===== config.mk =====
export PLATFORM = asap7
export DESIGN_NAME = mem_stage_flat
export DESIGN_NICKNAME = d
export VERILOG_FILES = /design/src/rtl/mem_stage_if.sv /design/src/rtl/mem_stage.sv /design/src/flat_wrapper.sv
export SDC_FILE = /design/constraint.sdc
export NUM_CORES = 1
export LEC_CHECK = 0
export ABC_AREA = 1
export BUFFER_PORTS_ARGS = -buffer_cell BUFx2_ASAP7_75t_R
export CORE_MARGIN = 1
export CORE_UTILIZATION = 45
export CORNER = WC
export CTS_BUF_LIST = BUFx4_ASAP7_75t_R
export CTS_CLUSTER_DIAMETER = 8
export DETAILED_ROUTE_END_ITERATION = 8
export GPL_ROUTABILITY_DRIVEN = 0
export GPL_TIMING_DRIVEN = 0
export HOLD_SLACK_MARGIN = 10.0
export PLACE_DENSITY = 0.7
export SYNTH_ARGS = -nofsm -noshare
export SYNTH_HDL_FRONTEND = slang
export SYNTH_SLANG_ARGS = --single-unit

===== constraint.sdc =====
# times in ps, capacitances in fF
create_clock -name clk -period 770 [get_ports clk]
set_input_delay 192.5 -clock clk [delete_from_list [all_inputs] [get_ports clk]]
set_output_delay 192.5 -clock clk [all_outputs]
set_load 0.5 [all_outputs]

===== src/rtl/mem_stage_if.sv =====
// mem_stage_if: data-memory request/ack bus between the memory stage and data memory.
// Signals: dmem_req/we/addr/wdata/be (stage -> memory), dmem_ack/rdata (memory -> stage).
// Modports: master = memory stage (issues requests), slave = data memory (acknowledges).
interface mem_stage_if;
  logic        dmem_req;
  logic        dmem_we;
  logic [31:0] dmem_addr;
  logic [31:0] dmem_wdata;
  logic [3:0]  dmem_be;
  logic        dmem_ack;
  logic [31:0] dmem_rdata;

  modport master (
    output dmem_req, dmem_we, dmem_addr, dmem_wdata, dmem_be,
    input  dmem_ack, dmem_rdata
  );

  modport slave (
    input  dmem_req, dmem_we, dmem_addr, dmem_wdata, dmem_be,
    output dmem_ack, dmem_rdata
  );
endinterface


===== src/rtl/mem_stage.sv =====
// mem_stage: memory-access pipeline stage between execute and write-back.
// Ports: clk/rst (sync, active-high); i_MEM_* from execute; o_MEM_stall back to execute;
// dmem (mem_stage_if.master) request/ack bus; o_MEM_* to write-back plus misalign/busErr pulses.
module mem_stage #(
  parameter int unsigned TIMEOUT = 16
) (
  input  logic        clk,
  input  logic        rst,
  input  logic        i_MEM_valid,
  input  logic        i_MEM_regWe,
  input  logic        i_MEM_sWD,
  input  logic        i_MEM_dMemWe,
  input  logic [1:0]  i_MEM_size,
  input  logic        i_MEM_unsigned,
  input  logic [4:0]  i_MEM_WRA,
  input  logic [31:0] i_MEM_aluOut,
  input  logic [31:0] i_MEM_storeData,
  output logic        o_MEM_stall,
  mem_stage_if.master dmem,
  output logic        o_MEM_regWe,
  output logic        o_MEM_sWD,
  output logic [4:0]  o_MEM_WRA,
  output logic [31:0] o_MEM_aluOut,
  output logic [31:0] o_MEM_dMemData,
  output logic        o_MEM_misalign,
  output logic        o_MEM_busErr
);

  // The counter only has to reach TIMEOUT-1.
  localparam int          CW     = (TIMEOUT > 2) ? $clog2(TIMEOUT) : 1;
  localparam int unsigned LAST_I = (TIMEOUT == 0) ? 0 : TIMEOUT - 1;
  localparam logic [CW-1:0] LAST = LAST_I[CW-1:0];

  localparam logic [0:0] IDLE = 1'b0;
  localparam logic [0:0] WAIT = 1'b1;

  typedef struct packed {
    logic        valid;
    logic        reg_we;
    logic        swd;
    logic        dmem_we;
    logic [1:0]  size;
    logic        unsgn;
    logic [4:0]  wra;
    logic [31:0] alu_out;
    logic [31:0] store_data;
  } stage_t;

  stage_t        r;
  stage_t        next_r;
  logic [0:0]    state;
  logic [0:0]    state_n;
  logic [CW-1:0] cnt;
  logic [CW-1:0] cnt_n;
  logic [CW-1:0] wait_cycles;

  logic [1:0]  off;
  logic        is_byte;
  logic        is_half;
  logic        is_word;
  logic        memop;
  logic        misaligned;
  logic        req;
  logic        timeout_hit;
  logic        stall;
  logic [7:0]  lane_b;
  logic [15:0] lane_h;
  logic [31:0] ext;
  logic [3:0]  be_raw;
  logic [31:0] wdata;

  always_comb begin
    next_r            = '0;
    next_r.valid      = i_MEM_valid;
    next_r.reg_we     = i_MEM_regWe;
    next_r.swd        = i_MEM_sWD;
    next_r.dmem_we    = i_MEM_dMemWe;
    next_r.size       = i_MEM_size;
    next_r.unsgn      = i_MEM_unsigned;
    next_r.wra        = i_MEM_WRA;
    next_r.alu_out    = i_MEM_aluOut;
    next_r.store_data = i_MEM_storeData;
  end

  assign off     = r.alu_out[1:0];
  assign is_byte = (r.size == 2'b00);
  assign is_half = (r.size == 2'b01);
  assign is_word = r.size[1];  // 11 behaves as a word access

  assign memop      = r.valid & (r.swd | r.dmem_we);
  assign misaligned = (is_half & off[0]) | (is_word & (off != 2'b00));
  assign req        = memop & ~misaligned;

  // Cycles already spent with req high; zero whenever no access is outstanding.
  assign wait_cycles = (state == WAIT) ? cnt : '0;
  assign timeout_hit = (TIMEOUT != 0) & req & ~dmem.dmem_ack & (wait_cycles == LAST);
  assign stall       = req & ~dmem.dmem_ack & ~timeout_hit;

  always_comb begin
    state_n = state;
    cnt_n   = '0;
    case (state)
      IDLE: if (stall) begin
        state_n = WAIT;
        cnt_n   = 1;
      end
      WAIT: if (stall) begin
        cnt_n = cnt + 1'b1;
      end else begin
        state_n = IDLE;
      end
      default: state_n = IDLE;
    endcase
  end

  always_ff @(posedge clk) begin
    if (rst) begin
      r     <= '0;
      state <= IDLE;
      cnt   <= '0;
    end else begin
      if (!stall) r <= next_r;
      state <= state_n;
      cnt   <= cnt_n;
    end
  end

  // Little-endian lane pick from the ack-cycle read data, then extension.
  always_comb begin
    lane_b = dmem.dmem_rdata[{off, 3'b000} +: 8];
    lane_h = off[1] ? dmem.dmem_rdata[31:16] : dmem.dmem_rdata[15:0];
    ext    = dmem.dmem_rdata;
    if (is_byte)      ext = {{24{lane_b[7] & ~r.unsgn}}, lane_b};
    else if (is_half) ext = {{16{lane_h[15] & ~r.unsgn}}, lane_h};
  end

  // Stores replicate the datum on every lane; be selects the lanes written.
  always_comb begin
    be_raw = 4'b1111;
    wdata  = r.store_data;
    if (r.dmem_we) begin
      if (is_byte) begin
        be_raw = 4'b0001 << off;
        wdata  = {4{r.store_data[7:0]}};
      end else if (is_half) begin
        be_raw = 4'b0011 << off;
        wdata  = {2{r.store_data[15:0]}};
      end
    end
  end

  assign dmem.dmem_req   = req;
  assign dmem.dmem_we    = r.dmem_we & req;
  assign dmem.dmem_addr  = {r.alu_out[31:2], 2'b00};
  assign dmem.dmem_wdata = wdata;
  assign dmem.dmem_be    = req ? be_raw : 4'b0000;

  assign o_MEM_stall    = stall;
  assign o_MEM_misalign = memop & misaligned;
  assign o_MEM_busErr   = timeout_hit;
  assign o_MEM_regWe    = r.valid & r.reg_we & ~stall & ~o_MEM_misalign & ~timeout_hit;
  assign o_MEM_sWD      = r.swd;
  assign o_MEM_WRA      = r.wra;
  assign o_MEM_aluOut   = r.alu_out;
  assign o_MEM_dMemData = (r.swd & ~r.dmem_we & req & dmem.dmem_ack) ? ext : 32'h0;

endmodule


===== src/flat_wrapper.sv =====
// flat-port wrapper written by rule: the top's interface ports become plain ports
module mem_stage_flat 
#(
  parameter int unsigned TIMEOUT = 16
)
  (clk, rst, i_MEM_valid, i_MEM_regWe, i_MEM_sWD, i_MEM_dMemWe, i_MEM_size, i_MEM_unsigned, i_MEM_WRA, i_MEM_aluOut, i_MEM_storeData, o_MEM_stall, o_MEM_regWe, o_MEM_sWD, o_MEM_WRA, o_MEM_aluOut, o_MEM_dMemData, o_MEM_misalign, o_MEM_busErr, dmem_dmem_req, dmem_dmem_we, dmem_dmem_addr, dmem_dmem_wdata, dmem_dmem_be, dmem_dmem_ack, dmem_dmem_rdata);
  mem_stage_if dmem_i ();
  input  logic clk;
  input  logic rst;
  input  logic i_MEM_valid;
  input  logic i_MEM_regWe;
  input  logic i_MEM_sWD;
  input  logic i_MEM_dMemWe;
  input  logic [1:0] i_MEM_size;
  input  logic i_MEM_unsigned;
  input  logic [4:0] i_MEM_WRA;
  input  logic [31:0] i_MEM_aluOut;
  input  logic [31:0] i_MEM_storeData;
  output logic o_MEM_stall;
  output logic o_MEM_regWe;
  output logic o_MEM_sWD;
  output logic [4:0] o_MEM_WRA;
  output logic [31:0] o_MEM_aluOut;
  output logic [31:0] o_MEM_dMemData;
  output logic o_MEM_misalign;
  output logic o_MEM_busErr;
  output wire logic [$bits(dmem_i.dmem_req)-1:0] dmem_dmem_req;
  output wire logic [$bits(dmem_i.dmem_we)-1:0] dmem_dmem_we;
  output wire logic [$bits(dmem_i.dmem_addr)-1:0] dmem_dmem_addr;
  output wire logic [$bits(dmem_i.dmem_wdata)-1:0] dmem_dmem_wdata;
  output wire logic [$bits(dmem_i.dmem_be)-1:0] dmem_dmem_be;
  input wire logic [$bits(dmem_i.dmem_ack)-1:0] dmem_dmem_ack;
  input wire logic [$bits(dmem_i.dmem_rdata)-1:0] dmem_dmem_rdata;
  assign dmem_dmem_req = dmem_i.dmem_req;
  assign dmem_dmem_we = dmem_i.dmem_we;
  assign dmem_dmem_addr = dmem_i.dmem_addr;
  assign dmem_dmem_wdata = dmem_i.dmem_wdata;
  assign dmem_dmem_be = dmem_i.dmem_be;
  assign dmem_i.dmem_ack = dmem_dmem_ack;
  assign dmem_i.dmem_rdata = dmem_dmem_rdata;
  mem_stage #(.TIMEOUT(TIMEOUT)) u_core (.clk(clk), .rst(rst), .i_MEM_valid(i_MEM_valid), .i_MEM_regWe(i_MEM_regWe), .i_MEM_sWD(i_MEM_sWD), .i_MEM_dMemWe(i_MEM_dMemWe), .i_MEM_size(i_MEM_size), .i_MEM_unsigned(i_MEM_unsigned), .i_MEM_WRA(i_MEM_WRA), .i_MEM_aluOut(i_MEM_aluOut), .i_MEM_storeData(i_MEM_storeData), .o_MEM_stall(o_MEM_stall), .dmem(dmem_i), .o_MEM_regWe(o_MEM_regWe), .o_MEM_sWD(o_MEM_sWD), .o_MEM_WRA(o_MEM_WRA), .o_MEM_aluOut(o_MEM_aluOut), .o_MEM_dMemData(o_MEM_dMemData), .o_MEM_misalign(o_MEM_misalign), .o_MEM_busErr(o_MEM_busErr));
endmodule

===== asap7_excerpts/config.mk =====
# Excerpt of asap7/config.mk
# A value set with ?= is a default, which the design's own settings replace.
export DONT_USE_CELLS          = *x1p*_ASAP7* *xp*_ASAP7*
export DONT_USE_CELLS          += SDF* ICG*
export PLACE_DENSITY ?= 0.60
export MIN_ROUTING_LAYER       ?= M2
export MIN_CLK_ROUTING_LAYER   ?= M4
export MAX_ROUTING_LAYER       ?= M7

===== asap7_excerpts/tech.lef =====
# Excerpt of asap7/lef/asap7_tech_1x_201209.lef
LAYER M2
  TYPE ROUTING ;
  DIRECTION HORIZONTAL ;
  WIDTH 0.018 ;
  PITCH 0.045 0.036 ;
END M2
LAYER M3
  TYPE ROUTING ;
  DIRECTION VERTICAL ;
  PITCH 0.036 ;
  WIDTH 0.018 ;
END M3
LAYER M4
  TYPE ROUTING ;
  DIRECTION HORIZONTAL ;
  PITCH 0.048 ;
  WIDTH 0.024 ;
END M4
LAYER M5
  TYPE ROUTING ;
  DIRECTION VERTICAL ;
  PITCH 0.048 ;
  WIDTH 0.024 ;
END M5
LAYER M6
  TYPE ROUTING ;
  DIRECTION HORIZONTAL ;
  PITCH 0.064 ;
  WIDTH 0.032 ;
END M6
LAYER M7
  TYPE ROUTING ;
  DIRECTION VERTICAL ;
  PITCH 0.064 ;
  WIDTH 0.032 ;
  TYPE ROUTING ;
  DIRECTION VERTICAL ;
END M7
# Excerpt of asap7/lef/asap7sc7p5t_28_R_1x_220121a.lef
SITE asap7sc7p5t
  CLASS CORE ;
  SIZE 0.054 BY 0.270 ;
END asap7sc7p5t

===== asap7_excerpts/setRC.tcl =====
# Excerpt of asap7/setRC.tcl
# Resistance in kohm and capacitance in fF, per um of wire. Final timing uses extracted values instead.
set_layer_rc -layer M2 -resistance 4.62311E-02 -capacitance 1.84542E-01
set_layer_rc -layer M3 -resistance 3.63251E-02 -capacitance 1.53955E-01
set_layer_rc -layer M4 -resistance 2.03083E-02 -capacitance 1.89434E-01
set_layer_rc -layer M5 -resistance 1.93005E-02 -capacitance 1.71593E-01
set_layer_rc -layer M6 -resistance 1.18619E-02 -capacitance 1.76146E-01
set_layer_rc -layer M7 -resistance 1.25311E-02 -capacitance 1.47030E-01
set_wire_rc -signal -resistance 3.23151E-02 -capacitance 1.73323E-01
set_wire_rc -clock -resistance 5.13971E-02 -capacitance 1.44549E-01

===== asap7_excerpts/cells.lib =====
/* An excerpt, not the whole library; the values are those that the flow read. It holds, for a
   selection of cell families, the type with the most instances after synthesis of the first run. It
   also covers part of the worst setup path after synthesis of the first run. Delay tables are given
   for some arcs of that path. Units and nominal conditions, the same in each file, are given once.
   Other cells, attributes and tables are omitted. */
/* asap7/lib/NLDM/asap7sc7p5t_AO_RVT_SS_nldm_211120.lib.gz */
library (asap7sc7p5t_AO_RVT_SS_nldm_211120) {
  delay_model : table_lookup;
  capacitive_load_unit (1,ff);
  leakage_power_unit : "1pW";
  time_unit : "1ps";
  voltage_unit : "1V";
  nom_temperature : 100;
  nom_voltage : 0.63;
  operating_conditions (PVT_0P63V_100C) {
    process : 1;
    temperature : 100;
    voltage : 0.63;
  }
  lu_table_template (delay_template_7x7_x1) {
    variable_1 : input_net_transition;
    variable_2 : total_output_net_capacitance;
  }
  cell (AOI21x1_ASAP7_75t_R) {
    area : 0.11664;
    leakage_power () {
      value : 1808.77;
    }
    pin (Y) {
      direction : output;
      function : "(!A1 * !B) + (!A2 * !B)";
      timing () {
        related_pin : "A2";
        timing_sense : negative_unate;
        timing_type : combinational;
        cell_fall (delay_template_7x7_x1) {
          index_1 ("5, 10, 20, 40, 80, 160, 320");
          index_2 ("0.36, 0.72, 1.44, 2.88, 5.76, 11.52, 23.04");
          values ( \
            "9.17228, 10.7989, 14.006, 20.3367, 32.9258, 58.0341, 108.189", \
            "10.5141, 12.1533, 15.3691, 21.7282, 34.3128, 59.4333, 109.574", \
            "12.8582, 14.7071, 18.0327, 24.4116, 37.0325, 62.1217, 112.219", \
            "16.4604, 18.6395, 22.541, 29.6529, 42.3561, 67.3066, 117.723", \
            "21.5378, 24.4208, 29.4276, 37.9724, 52.5828, 78.2096, 128.611", \
            "28.1903, 32.1549, 38.9554, 50.2978, 68.5591, 98.1396, 150.36", \
            "37.0893, 42.5144, 51.7831, 67.3349, 91.6053, 128.979, 189.995" \
          );
        }
      }
    }
    pin (A1) {
      direction : input;
      capacitance : 1.02945;
      rise_capacitance : 1.02081;
      fall_capacitance : 1.02945;
    }
    pin (A2) {
      direction : input;
      capacitance : 0.885352;
      rise_capacitance : 0.885352;
      fall_capacitance : 0.883103;
    }
    pin (B) {
      direction : input;
      capacitance : 1.06635;
      rise_capacitance : 1.06635;
      fall_capacitance : 1.06424;
    }
  }
}
/* asap7/lib/NLDM/asap7sc7p5t_INVBUF_RVT_SS_nldm_220122.lib.gz */
library (asap7sc7p5t_INVBUF_RVT_SS_nldm_211120) {
  lu_table_template (delay_template_7x7_x1) {
    variable_1 : input_net_transition;
    variable_2 : total_output_net_capacitance;
  }
  cell (BUFx2_ASAP7_75t_R) {
    area : 0.0729;
    leakage_power () {
      value : 1885.9;
    }
    pin (Y) {
      direction : output;
      function : "A";
    }
    pin (A) {
      direction : input;
      capacitance : 0.5065;
      rise_capacitance : 0.5065;
      fall_capacitance : 0.506375;
    }
  }
  cell (BUFx3_ASAP7_75t_R) {
    area : 0.08748;
    pin (Y) {
      direction : output;
      function : "A";
      timing () {
        related_pin : "A";
        timing_sense : positive_unate;
        timing_type : combinational;
        cell_rise (delay_template_7x7_x1) {
          index_1 ("5, 10, 20, 40, 80, 160, 320");
          index_2 ("1.44, 2.88, 5.76, 11.52, 23.04, 46.08, 92.16");
          values ( \
            "21.6123, 25.3873, 32.0785, 44.7256, 69.5331, 118.873, 217.384", \
            "23.3848, 27.1437, 33.8478, 46.5008, 71.3093, 120.657, 219.173", \
            "27.1431, 30.8771, 37.5719, 50.2205, 75.0318, 124.384, 222.905", \
            "33.8486, 37.6256, 44.2903, 56.9299, 81.7746, 131.14, 229.669", \
            "43.5504, 47.4832, 54.324, 67.0602, 91.8163, 141.166, 239.709", \
            "57.0291, 61.3566, 68.4197, 81.1013, 105.991, 155.123, 253.688", \
            "75.1665, 80.082, 87.7301, 100.672, 125.284, 174.562, 273.628" \
          );
        }
      }
    }
    pin (A) {
      direction : input;
      capacitance : 0.587707;
      rise_capacitance : 0.587656;
      fall_capacitance : 0.587707;
    }
  }
}
/* asap7/lib/NLDM/asap7sc7p5t_OA_RVT_SS_nldm_211120.lib.gz */
library (asap7sc7p5t_OA_RVT_SS_nldm_211120) {
  cell (OAI21x1_ASAP7_75t_R) {
    area : 0.11664;
    leakage_power () {
      value : 1909.21;
    }
    pin (Y) {
      direction : output;
      function : "(!A1 * !A2) + (!B)";
    }
    pin (A1) {
      direction : input;
      capacitance : 1.02824;
      rise_capacitance : 1.02824;
      fall_capacitance : 1.01848;
    }
    pin (A2) {
      direction : input;
      capacitance : 0.874367;
      rise_capacitance : 0.874367;
      fall_capacitance : 0.872499;
    }
    pin (B) {
      direction : input;
      capacitance : 1.16756;
      rise_capacitance : 1.16664;
      fall_capacitance : 1.16756;
    }
  }
}
/* asap7/lib/NLDM/asap7sc7p5t_SIMPLE_RVT_SS_nldm_211120.lib.gz */
library (asap7sc7p5t_SIMPLE_RVT_SS_nldm_211120) {
  lu_table_template (delay_template_7x7_x1) {
    variable_1 : input_net_transition;
    variable_2 : total_output_net_capacitance;
  }
  cell (NAND2x1_ASAP7_75t_R) {
    area : 0.08748;
    pin (Y) {
      direction : output;
      function : "(!A) + (!B)";
      timing () {
        related_pin : "B";
        timing_sense : negative_unate;
        timing_type : combinational;
        cell_fall (delay_template_7x7_x1) {
          index_1 ("5, 10, 20, 40, 80, 160, 320");
          index_2 ("0.72, 1.44, 2.88, 5.76, 11.52, 23.04, 46.08");
          values ( \
            "9.04854, 12.295, 18.7377, 31.3295, 56.5121, 106.926, 207.685", \
            "10.6959, 13.9157, 20.2713, 32.9274, 58.1465, 108.504, 209.284", \
            "13.6523, 17.3212, 23.6727, 36.3268, 61.5266, 111.892, 212.49", \
            "17.6222, 22.6604, 30.5918, 43.5317, 68.4885, 118.522, 219.377", \
            "22.5577, 29.4689, 40.4363, 56.6554, 82.4762, 132.469, 232.882", \
            "28.3729, 38.0318, 53.0942, 75.6394, 108.877, 159.779, 261.03", \
            "34.65, 47.8183, 68.7592, 99.8869, 144.873, 213.552, 318.866" \
          );
        }
      }
    }
    pin (A) {
      direction : input;
      capacitance : 0.924899;
      rise_capacitance : 0.924899;
      fall_capacitance : 0.89242;
    }
    pin (B) {
      direction : input;
      capacitance : 0.924444;
      rise_capacitance : 0.924352;
      fall_capacitance : 0.924444;
    }
  }
}

The excerpt's cells in the synthesized netlist of the first run
- cells by type (library cell ; number ; area of all instances (µm²)):
    AOI21x1 ; 131 ; 15.280
    BUFx2 ; 109 ; 7.946
    OAI21x1 ; 96 ; 11.197
    BUFx3 ; 21 ; 1.837
    NAND2x1 ; 16 ; 1.400
    types not in the excerpt (23) ; 384 ; 54.033
    total ; 757 ; 91.694

Worst setup path after synthesis of the first run, arc by arc
No wires, ideal clock.
- path kind: input to output
- input arrival: 192.5 ps
- arc by arc (library cell ; pins ; transitions ; input slew (ps) ; output load (fF) ; arc delay (ps) ; output arrival (ps)):
    INVx1 ; A to Y ; fall to rise ; 0.0 ; 1.98 ; 16.3 ; 208.8
    NAND2x1 ; B to Y ; rise to fall ; 31.7 ; 0.89 ; 17.0 ; 225.8
    NAND2x1 ; A to Y ; fall to rise ; 18.5 ; 1.02 ; 21.8 ; 247.6
    AOI21x1 ; A1 to Y ; rise to fall ; 26.1 ; 1.50 ; 21.4 ; 269.0
    NAND2x1 ; B to Y ; fall to rise ; 32.6 ; 4.72 ; 48.4 ; 317.4
    BUFx3 ; A to Y ; rise to rise ; 81.6 ; 8.85 ; 61.4 ; 378.9
    AOI21x1 ; A2 to Y ; rise to fall ; 49.1 ; 0.50 ; 18.5 ; 397.4
- arrival: 397.4 ps
- data required time: 577.5 ps
- slack: 180.1 ps

==> results of run 1 <==
logic make-up (layout without fill, tap and decap cells):
kind of cell / after synthesis / after routing / share of synthesized area, %
AO/OA/AOI/OAI: 294 / 294 / 36.6
other: 1 / 2 / 0.0477
buffers and inverters: 241 / 508 / 17.5
XOR/XNOR: 3 / 3 / 0.525
AND/OR/NAND/NOR: 137 / 137 / 19.6
flip-flops: 81 / 81 / 25.8
registers in the layout (all words and copies together) (netlist names):
register	cells
u_core.state	1
u_core.o_MEM_WRA	5
u_core.o_MEM_aluOut	32
u_core.cnt	4
u_core.o_MEM_sWD	1
u_core.is_word	1
u_core.r	37
power by group through the flow:
| stage | combinational, W | sequential, W | clock (W) |
|---|---|---|---|
| CTS | 0.0000722 | 0.000104 | 0.0000590 |
| detailed placement | 0.0000721 | 0.000108 | 0 |
| global route | 0.0000757 | 0.000105 | 0.0000620 |
| finish | 0.0000717 | 0.000104 | 0.0000586 |
| global placement | 0.0000717 | 0.000108 | 0 |
| floorplan | 0.0000479 | 0.000108 | 0 |
per-stage QoR:
step | total power (W) | std cells | util (%) | area (µm²) | hold slack, ps
finish | 0.000235 | 1129 | 57.5 | 115 | 107
floorplan | 0.000156 | 758 | - | 91.7 | 103
detailed placement | 0.000180 | 1113 | 56.7 | 113 | 107
CTS | 0.000236 | 1129 | 57.5 | 115 | 107
global route | 0.000242 | 1129 | 57.5 | 115 | 109
global placement | 0.000180 | 1113 | 56.7 | 113 | 106
worst max-delay path by stage:
stage | startpoint | to | slack [ps] | cells after the start
final | u_core.is_word | dmem_dmem_wdata[24] | 43 | 7
after global routing | u_core.is_word | dmem_dmem_wdata[24] | 14 | 7
after CTS | u_core.is_word | dmem_dmem_wdata[24] | 36 | 7
after detailed placement | dmem_dmem_rdata[23] | o_MEM_dMemData[18] | 90 | 9
after global placement | dmem_dmem_rdata[23] | o_MEM_dMemData[27] | 91 | 9
after floorplan | dmem_dmem_rdata[23] | o_MEM_dMemData[11] | 180 | 7
layout make-up:
type | count | area (µm²) | area share (%)
buffer | 140 | 11.5 | 10.1
clock buffer | 10 | 1.02 | 0.890
clock inverter | 6 | 0.525 | 0.458
inverter | 101 | 4.51 | 3.93
multi-input combinational | 434 | 52.0 | 45.4
sequential | 81 | 23.6 | 20.6
tap | 104 | 3.03 | 2.65
tie | 2 | 0.0875 | 0.0763
timing repair buffer | 251 | 18.3 | 16.0
critical path, delay by kind of cell (launching register included):
kind / cells / cell delay, ps
buffers and inverters: 5 / 220
and+or+nand+nor: 1 / 58
DFF: 1 / 107
AOI/OAI and AO/OA: 1 / 52
cell usage in the layout, fill, tap and decap left out:
cell type,synthesis,layout
AO22x1,7,7
INVx4,0,1
NAND3x2,1,1
INVx6,0,2
AOI211x1,1,1
NAND2x1,16,16
AO221x1,8,8
AO21x1,27,27
NOR2x2,1,1
BUFx3,21,21
AND2x2,10,10
NAND3x1,75,75
NAND2x2,3,3
BUFx12f,4,4
BUFx4f,6,6
NOR2x1,26,26
OAI21x1,96,96
INVx3,1,3
NOR3x1,1,1
TIELOx1,1,2
XNOR2x2,1,1
DFFHQNx1,81,81
INVx2,4,5
BUFx4,0,10
BUFx2,109,360
XOR2x2,2,2
AOI21x1,131,131
OA21x2,24,24
AND3x1,3,3
INVx1,96,96
OR3x1,1,1
routing by layer:
metal | GRT usage [%] | vias up
M7 | 0 | -
M6 | 0 | 0
M5 | 4.70 | 0
M4 | 4.11 | 149
M3 | 19.0 | 460
M2 | 24.5 | 3773
M1 | - | 2954
==> qor.yml, run 1 <==
run_status:
  status: "complete, no violations"
clock_network:
  cts.repair.resized: 0
  cts_tree: "done"
  clockBufferDepth: 2
  cts.sinks: 81
  hold_buffers: 0
  postCtsSetupBuffers: 0
  insertion_delay_ps: 94
  cts_root_buffer: "BUFx4"
  cts_buffers: 9
  htreeDepth: 3
  cts.reportedPaths.clkPinSlew_ps: 39
drt:
  dr_wl_m3_mm: 1.01
  drt-initial-drc-count: 159
  wl_m4_um: 259
  routed_wl_mm: 2.31
  final_antenna_net_count: 0
  drc: 0
  top_layer: "M5"
  via_per_inst: 6.50
  wl_per_cell_um: 2.04
  num_vias: 7336
  drtPass1Iterations: 4
  routedLengthm2_um: 880
sta:
  worst_slack_ps: 43.0
  slew_headroom_pct: 65.6
  rsz0062_at_grt: "false"
  period_share_pct: 94.4
  setup_tns_ps: 0
  setup_viol: 0
  fmax_mhz: 1380
  max_slew.worst_pin.slew_ps: 110
  finalHoldViolCount: 0
  period_needed_ps: 727
  drv_slew: 0
  fin_skew_ps: 5.65
final_layout:
  nFillCells: 1180
  num_antenna_cells: 0
  nets: 1131
  area_delta_synth_final_pct: 25.0
  drive_gt1_share_pct: 44.3
yosys:
  synth_commonest_cells: "131 x AOI21x1, 109 x BUFx2, 96 x INVx1, 96 x OAI21x1, 81 x DFFHQNx1"
  synth_flop_cell: "DFFHQNx1"
  yosysMostFrequentCell: "AOI21x1"
  ys_ff_latch: 81
  synth.area.top_cells: "DFFHQNx1 26%, AOI21x1 17%, NAND3x1 13%, OAI21x1 12%, BUFx2 8.7%"
  ys_warn_count: 1
  yosysTopAreaCell: "DFFHQNx1"
  async_flop_share_pct: 0
  netlist.area_leader.share_pct: 25.8
  ys_types: 28
  synth_area_um2: 91.7
  avgSynthCellArea_um2: 0.121
  syn_inst: 757
  yosysSeqAreaShare_pct: 25.8
global_routing:
  gr-total-overflow: 0
  grt_pass1_wl_mm: 3.62
  grt_pass1_vias: 7035
  grt_max_degree: 15
  globalRouteTotalUtil_pct: 10.6
worst_hold_path:
  hold_path_end: "u_core.o_MEM_WRA[2]"
  hp-class: "reg -> reg"
  holdPathStages: 3
  hold_start: "u_core.o_MEM_WRA[2]"
setup_path:
  worstSetupPathType: "reg -> out"
  arrival_ps: 534
  cpPeakStageDelay_ps: 107
  critPathMaxFanout: 10
  start_kind: "flip-flop"
  rrSetupSlack_ps: 345
  required_ps: 578
  cp_slowest_cell: "DFFHQNx1"
  r2r-end: "u_core.o_MEM_aluOut[31]"
  reg2reg_from: "u_core.is_word"
  crit_chain: "BUFx3 -> INVx1 -> NOR2x2 -> INVx1 -> BUFx2 -> AO221x1 -> BUFx2"
  r2r_cells: 7
  crit_path_end_kind: "output port"
floorplanning:
  die_h_um: 16.3
  dieArea_um2: 265
  start_util_pct: 46.0
  rows: 52
  core_um2: 199
  io_pins: 255
  die_w_um: 16.3
pwr:
  pwr-share-clk_pct: 25.0
  p_switching_w: 0.0000765
  leakage_nw: 1410
  ir_worst_vdd_mv: 0.786
  pwr-share-comb_pct: 30.6
  seqPwrFrac_pct: 44.5
  powerDensity_nw_per_um2: 2050
  internal-power_w: 0.000157
  swShare_pct: 32.6
run:
  maxCapViolCount: 0
place:
  post-place-ws_ps: 89.9
  io_buffers: 251
  dp_hpwl_mm: 1.88
Power figures use the tool's default switching activity.
==> run 2: changes to the inputs <==
BUFFER_PORTS_ARGS = unset   (was -buffer_cell BUFx2_ASAP7_75t_R)
DONT_BUFFER_PORTS = 1   (was unset)
PLACE_DENSITY = 0.58   (was 0.7)
==> qor.yml, run 2 (same netlist as run 1, synthesis figures left out) <==
drt:
  final_antenna_net_count: 0  # unchanged
  via_per_inst: 7.41  # +14%
  drt-initial-drc-count: 99  # -38%
  routed_wl_mm: 2.26  # -2.3%
  wl_per_cell_um: 2.57  # +26%
  drc: 0  # unchanged
  num_vias: 6496  # -11%
  drtPass1Iterations: 6  # +2
global_routing:
  globalRouteTotalUtil_pct: 10.1  # -0.56 points
  grt_max_degree: 14  # -1
  grt_pass1_wl_mm: 3.36  # -7.3%
  gr-total-overflow: 0  # unchanged
  grt_pass1_vias: 6291  # -11%
setup_path:
  start_kind: "flip-flop"
  r2r-end: "u_core.r[5]"
  crit_path_end_kind: "output port"
  reg2reg_from: "u_core.is_word"
  critPathMaxFanout: 10  # unchanged
  rrSetupSlack_ps: 341  # -3 ps
  required_ps: 578  # about the same
  worstSetupPathType: "reg -> out"
  r2r_cells: 7  # unchanged
  arrival_ps: 505  # -30 ps
sta:
  fmax_mhz: 1430  # +4.2%
  fin_skew_ps: 6.17  # +0.521 ps
  rsz0062_at_grt: "false"
  max_slew.worst_pin.slew_ps: 114  # +3.75 ps
  slew_headroom_pct: 64.4  # -1.2 points
  period_needed_ps: 697  # -29.5 ps
  setup_tns_ps: 0  # unchanged
  finalHoldViolCount: 0  # unchanged
  drv_slew: 0  # unchanged
  setup_viol: 0  # unchanged
  period_share_pct: 90.6  # -3.8 points
final_layout:
  drive_gt1_share_pct: 26.1  # -18 points
  multi_input_area_um2: 52.0  # unchanged
  layout_common_cells: "131 x AOI21x1, 109 x BUFx2, 96 x INVx1, 96 x OAI21x1, 81 x DFFHQNx1"
  largest_reg_flops: 37  # unchanged
  nFillCells: 1058  # -10%
  seqCellArea_um2: 23.6  # unchanged
  num_antenna_cells: 0  # unchanged
  nets: 880  # -22%
  final_common_cell: "AOI21x1"
  area_delta_synth_final_pct: 4.90
  post-route-util_pct: 48.2  # -9.2 points
  largest_register: "u_core.r"
floorplanning:
  die_h_um: 16.3  # unchanged
  io_pins: 255  # unchanged
  core_um2: 199  # unchanged
  die_w_um: 16.3  # unchanged
  start_util_pct: 46.0  # unchanged
  rows: 52  # unchanged
  dieArea_um2: 265  # unchanged
place:
  dp_hpwl_mm: 1.82  # -3.0%
  io_buffers: 0  # -100%
clock_network:
  cts.sinks: 81  # unchanged
  htreeDepth: 3  # unchanged
  insertion_delay_ps: 93  # about the same
  postCtsSetupBuffers: 0  # unchanged
  cts.repair.resized: 0  # unchanged
  cts_root_buffer: "BUFx4"
  hold_buffers: 0  # unchanged
  clockBufferDepth: 2  # unchanged
  cts_tree: "done"
  cts_buffers: 9  # unchanged
  cts.reportedPaths.clkPinSlew_ps: 41  # about the same
worst_hold_path:
  hp-class: "in -> reg"
  hold_path_end: "u_core.r[14]"
  hold_start: "i_MEM_storeData[14]"
  holdPathStages: 2  # -1
run:
  maxCapViolCount: 0  # unchanged
run_status:
  status: "complete, no violations"
pwr:
  ir_worst_vdd_mv: 1.02  # +29%
  powerDensity_nw_per_um2: 2220  # +8.6%
  leakage_nw: 1080  # -24%
## run 2: cell count changes in the layout (fill, tap and decap cells not counted)
cell	previous run	this run
BUFx2	360	109
INVx6	2	0
INVx5	0	1
## run 2: layer usage
metal / routed length (µm) / track usage [%] / share of wire, %
M3: 981 / 18.3 / 44
M5: 168 / 4.91 / 7.5
M6: 0 / 0 / 0
M2: 834 / 21.7 / 37
M4: 271 / 4.75 / 12
M7: 0 / 0 / 0
## run 2: worst max path at each step
stage	cells after the start	end	slack (ps)	from
after floorplan	7	o_MEM_dMemData[11]	180	dmem_dmem_rdata[23]
after CTS	7	o_MEM_dMemData[23]	65	u_core.is_word
after global routing	7	o_MEM_dMemData[26]	44	u_core.is_word
final	7	o_MEM_dMemData[22]	73	u_core.is_word
after detailed placement	7	o_MEM_dMemData[11]	144	dmem_dmem_rdata[23]
after global placement	7	o_MEM_dMemData[15]	146	dmem_dmem_rdata[23]
## run 2: layout make-up
cell class	instances	area share [%]
Tie cell	2	0.0910
Clock buffer	10	1.06
Buffer	140	12.0
Multi-Input combinational cell	434	54.1
Tap cell	104	3.15
Sequential cell	81	24.6
Inverter	101	4.68
Clock inverter	5	0.409
## run 2: stage by stage
step	area (µm²)	total power, W	hold slack (ps)	instances	worst slack, ps
finish	96.2	0.000214	90.3	877	72.5
global route	96.2	0.000221	83.8	877	44.5
CTS	96.2	0.000215	86.5	877	65.3
detailed placement	94.8	0.000163	108	862	144
global placement	94.8	0.000162	106	862	146
floorplan	91.7	0.000156	103	758	180
## run 2: report_power, final
group	total (W)	internal [W]	switching (W)
registers	0.000105	0.000102	0.00000224
logic	0.0000540	0.0000213	0.0000319
clock network	0.0000555	0.0000206	0.0000348
total	0.000214	0.000144	0.0000689
## run 2: critical path, stage by stage, from the launching register on
cell and delay, ps:
DFFHQNx1 107, BUFx3 57, NAND2x1 37, AOI21x1 29, NAND2x1 56, BUFx2 67
OA21x2 42, AOI21x1 15
==> run 3: changes to the inputs <==
BUFFER_PORTS_ARGS = -buffer_cell BUFx2_ASAP7_75t_R   (was unset)
DONT_BUFFER_PORTS = unset   (was 1)
GPL_TIMING_DRIVEN = unset   (was 0)
PLACE_DENSITY = 0.7   (was 0.58)
==> qor.yml, run 3 (same netlist as run 1, synthesis figures left out) <==
run_status:
  status: "complete, no violations"
final_layout:
  layout_common_cells: "255 x BUFx2, 131 x AOI21x1, 96 x OAI21x1, 95 x INVx1, 81 x DFFHQNx1"
  post-route-util_pct: 52.6  # +4.3 points
  drive_gt1_share_pct: 36.8  # +11 points
  num_antenna_cells: 0  # unchanged
  nets: 1009  # +15%
  area_delta_synth_final_pct: 14.3
  final_common_cell: "BUFx2"
  largest_register: "u_core.r"
  largest_reg_flops: 37  # unchanged
clock_network:
  cts.reportedPaths.clkPinSlew_ps: 38  # -3 ps
  htreeDepth: 3  # unchanged
  cts_root_buffer: "BUFx4"
  cts_tree: "done"
  insertion_delay_ps: 95  # +2 ps
  hold_buffers: 0  # unchanged
  clockBufferDepth: 2  # unchanged
  cts_buffers: 9  # unchanged
  cts.sinks: 81  # unchanged
drt:
  via_per_inst: 6.90  # -6.9%
  final_antenna_net_count: 0  # unchanged
  wl_m4_um: 246  # -9.2%
  num_vias: 6934  # +6.7%
  drtPass1Iterations: 4  # -2
  drt-initial-drc-count: 124  # +25%
  dr_wl_m3_um: 966  # -1.5%
  drc: 0  # unchanged
  wl_per_cell_um: 2.14  # -17%
  routed_wl_mm: 2.15  # -4.5%
  routedLengthm2_um: 801  # -4.0%
sta:
  finalHoldViolCount: 0  # unchanged
  setup_tns_ps: 0  # unchanged
  period_share_pct: 96.3  # +5.8 points
  setup_viol: 0  # unchanged
  max_slew.worst_pin.slew_ps: 268  # +154 ps
  rsz0062_at_grt: "false"
  fin_skew_ps: 6.90  # +0.733 ps
  period_needed_ps: 742  # +44.3 ps
  slew_headroom_pct: 16.4  # -48 points
  fmax_mhz: 1350  # -6.0%
  drv_slew: 0  # unchanged
setup_path:
  worstSetupPathType: "reg -> out"
  crit_path_end_kind: "output port"
  crit_chain: "BUFx3 -> NAND2x1 -> NOR2x1 -> BUFx4 -> OA21x2 -> NAND2x1 -> AOI21x1 -> BUFx2"
  start_kind: "flip-flop"
  crit_buf_inv: 3  # +1
  cp_slowest_cell: "DFFHQNx1"
  path_delay_family: "buffers and inverters"
  r2r_cells: 6  # -1
  cpPeakStageDelay_ps: 114  # +6 ps
  critPathMaxFanout: 30  # +20
  required_ps: 578  # about the same
  path_depth: 8  # +1
  arrival_ps: 549  # +44 ps
  crit_top_cell: "NAND2x1"
floorplanning:
  io_pins: 255  # unchanged
  die_w_um: 16.3  # unchanged
  core_um2: 199  # unchanged
  dieArea_um2: 265  # unchanged
  start_util_pct: 46.0  # unchanged
  die_h_um: 16.3  # unchanged
  rows: 52  # unchanged
global_routing:
  grt_pass1_vias: 6439  # +2.4%
  grt_pass1_wl_mm: 3.31  # -1.4%
  globalRouteTotalUtil_pct: 9.74  # -0.34 points
  grt_max_degree: 61  # +47
  gr-total-overflow: 0  # unchanged
pwr:
  swShare_pct: 32.7  # +0.45 points
  leakage_nw: 1190  # +10%
  pwr-share-comb_pct: 28.7  # +3.5 points
  internal-power_w: 0.000149  # +3.5%
  finalPower_w: 0.000223  # +4.2%
  ir_worst_vdd_mv: 0.714  # -30%
  powerDensity_nw_per_um2: 2130  # -4.4%
  pwr-share-clk_pct: 24.4  # -1.5 points
  p_switching_w: 0.0000728  # +5.6%
  seqPwrFrac_pct: 46.9  # -2.0 points
worst_hold_path:
  hp-class: "reg -> reg"
  holdPathStages: 3  # +1
place:
  dp_hpwl_mm: 1.61  # -11%
  io_buffers: 252  # +252
run:
  maxCapViolCount: 0  # unchanged
-- run 3: cell types whose count changed in the layout (fill, tap and decap cells not counted), moves of 2 or more --
cell | before | now
BUFx2 | 109 | 255
BUFx3 | 21 | 5
BUFx4f | 6 | 0
BUFx5 | 0 | 6
BUFx12f | 4 | 0
BUFx6f | 0 | 2
INVx3 | 3 | 1
INVx6 | 0 | 2
-- run 3: path summary, 6_finish.rpt --
check / from / end / slack [ps]
min: u_core.o_MEM_WRA[0] / u_core.o_MEM_WRA[0] / 108
max: u_core.is_word / o_MEM_dMemData[6] / 28
max reg2reg: u_core.cnt[0] / u_core.r[9] / 212
min reg2reg: u_core.o_MEM_WRA[0] / u_core.o_MEM_WRA[0] / 108
-- run 3: worst reg2reg max path, stage delays in order, from the launching register on --
cell and delay (ps):
DFFHQNx1 102, NOR2x1 36, AND3x1 72, BUFx5 113, BUFx3 138, OAI21x1 49
AOI21x1 23
-- run 3: per-stage QoR --
| stage | instances | worst slack, ps | area (µm²) | hold WS [ps] |
|---|---|---|---|---|
| CTS | 1005 | 1.56 | 105 | 108 |
| floorplan | 758 | 180 | 91.7 | 103 |
| global placement | 990 | 89.8 | 103 | 107 |
| detailed placement | 990 | 85.7 | 103 | 107 |
| global route | 1005 | 2.28 | 105 | 110 |
| finish | 1005 | 28.3 | 105 | 108 |
-- run 3: routing by layer --
layer | global-route usage, % | share of wire [%] | vias up
M7 | 0 | 0 | -
M3 | 17.9 | 45 | 449
M6 | 0 | 0 | 0
M4 | 4.09 | 11 | 148
M5 | 4.02 | 6.5 | 0
M2 | 21.9 | 37 | 3629
M1 | - | - | 2708
-- run 3: area by class of cell --
type / instances / area [µm²]
multi-input combinational: 434 / 52.1
timing repair buffer: 269 / 20.1
fill: 1145 / 94.6
clock buffer: 9 / 0.919
inverter: 101 / 4.58
tap: 104 / 3.03
clock inverter: 5 / 0.408
tie: 2 / 0.0875
sequential: 81 / 23.6
-- run 3: power groups by stage --
stage          Combinational (W)   Clock, W  Sequential [W]
2_1_floorplan          0.0000479          0        0.000108
3_3_place_gp           0.0000638          0        0.000108
3_5_place_dp           0.0000641          0        0.000108
4_1_cts                0.0000643  0.0000554        0.000105
5_1_grt                0.0000676  0.0000585        0.000105
6_report               0.0000639  0.0000544        0.000105
-- run 3: what timing repair did --
item                       in CTS  in global routing
setup endpoints to repair      18                 32
cloned                          0                  0
resized for setup               0                  8
setup buffers                   1                  0
pin swaps                       1                  0
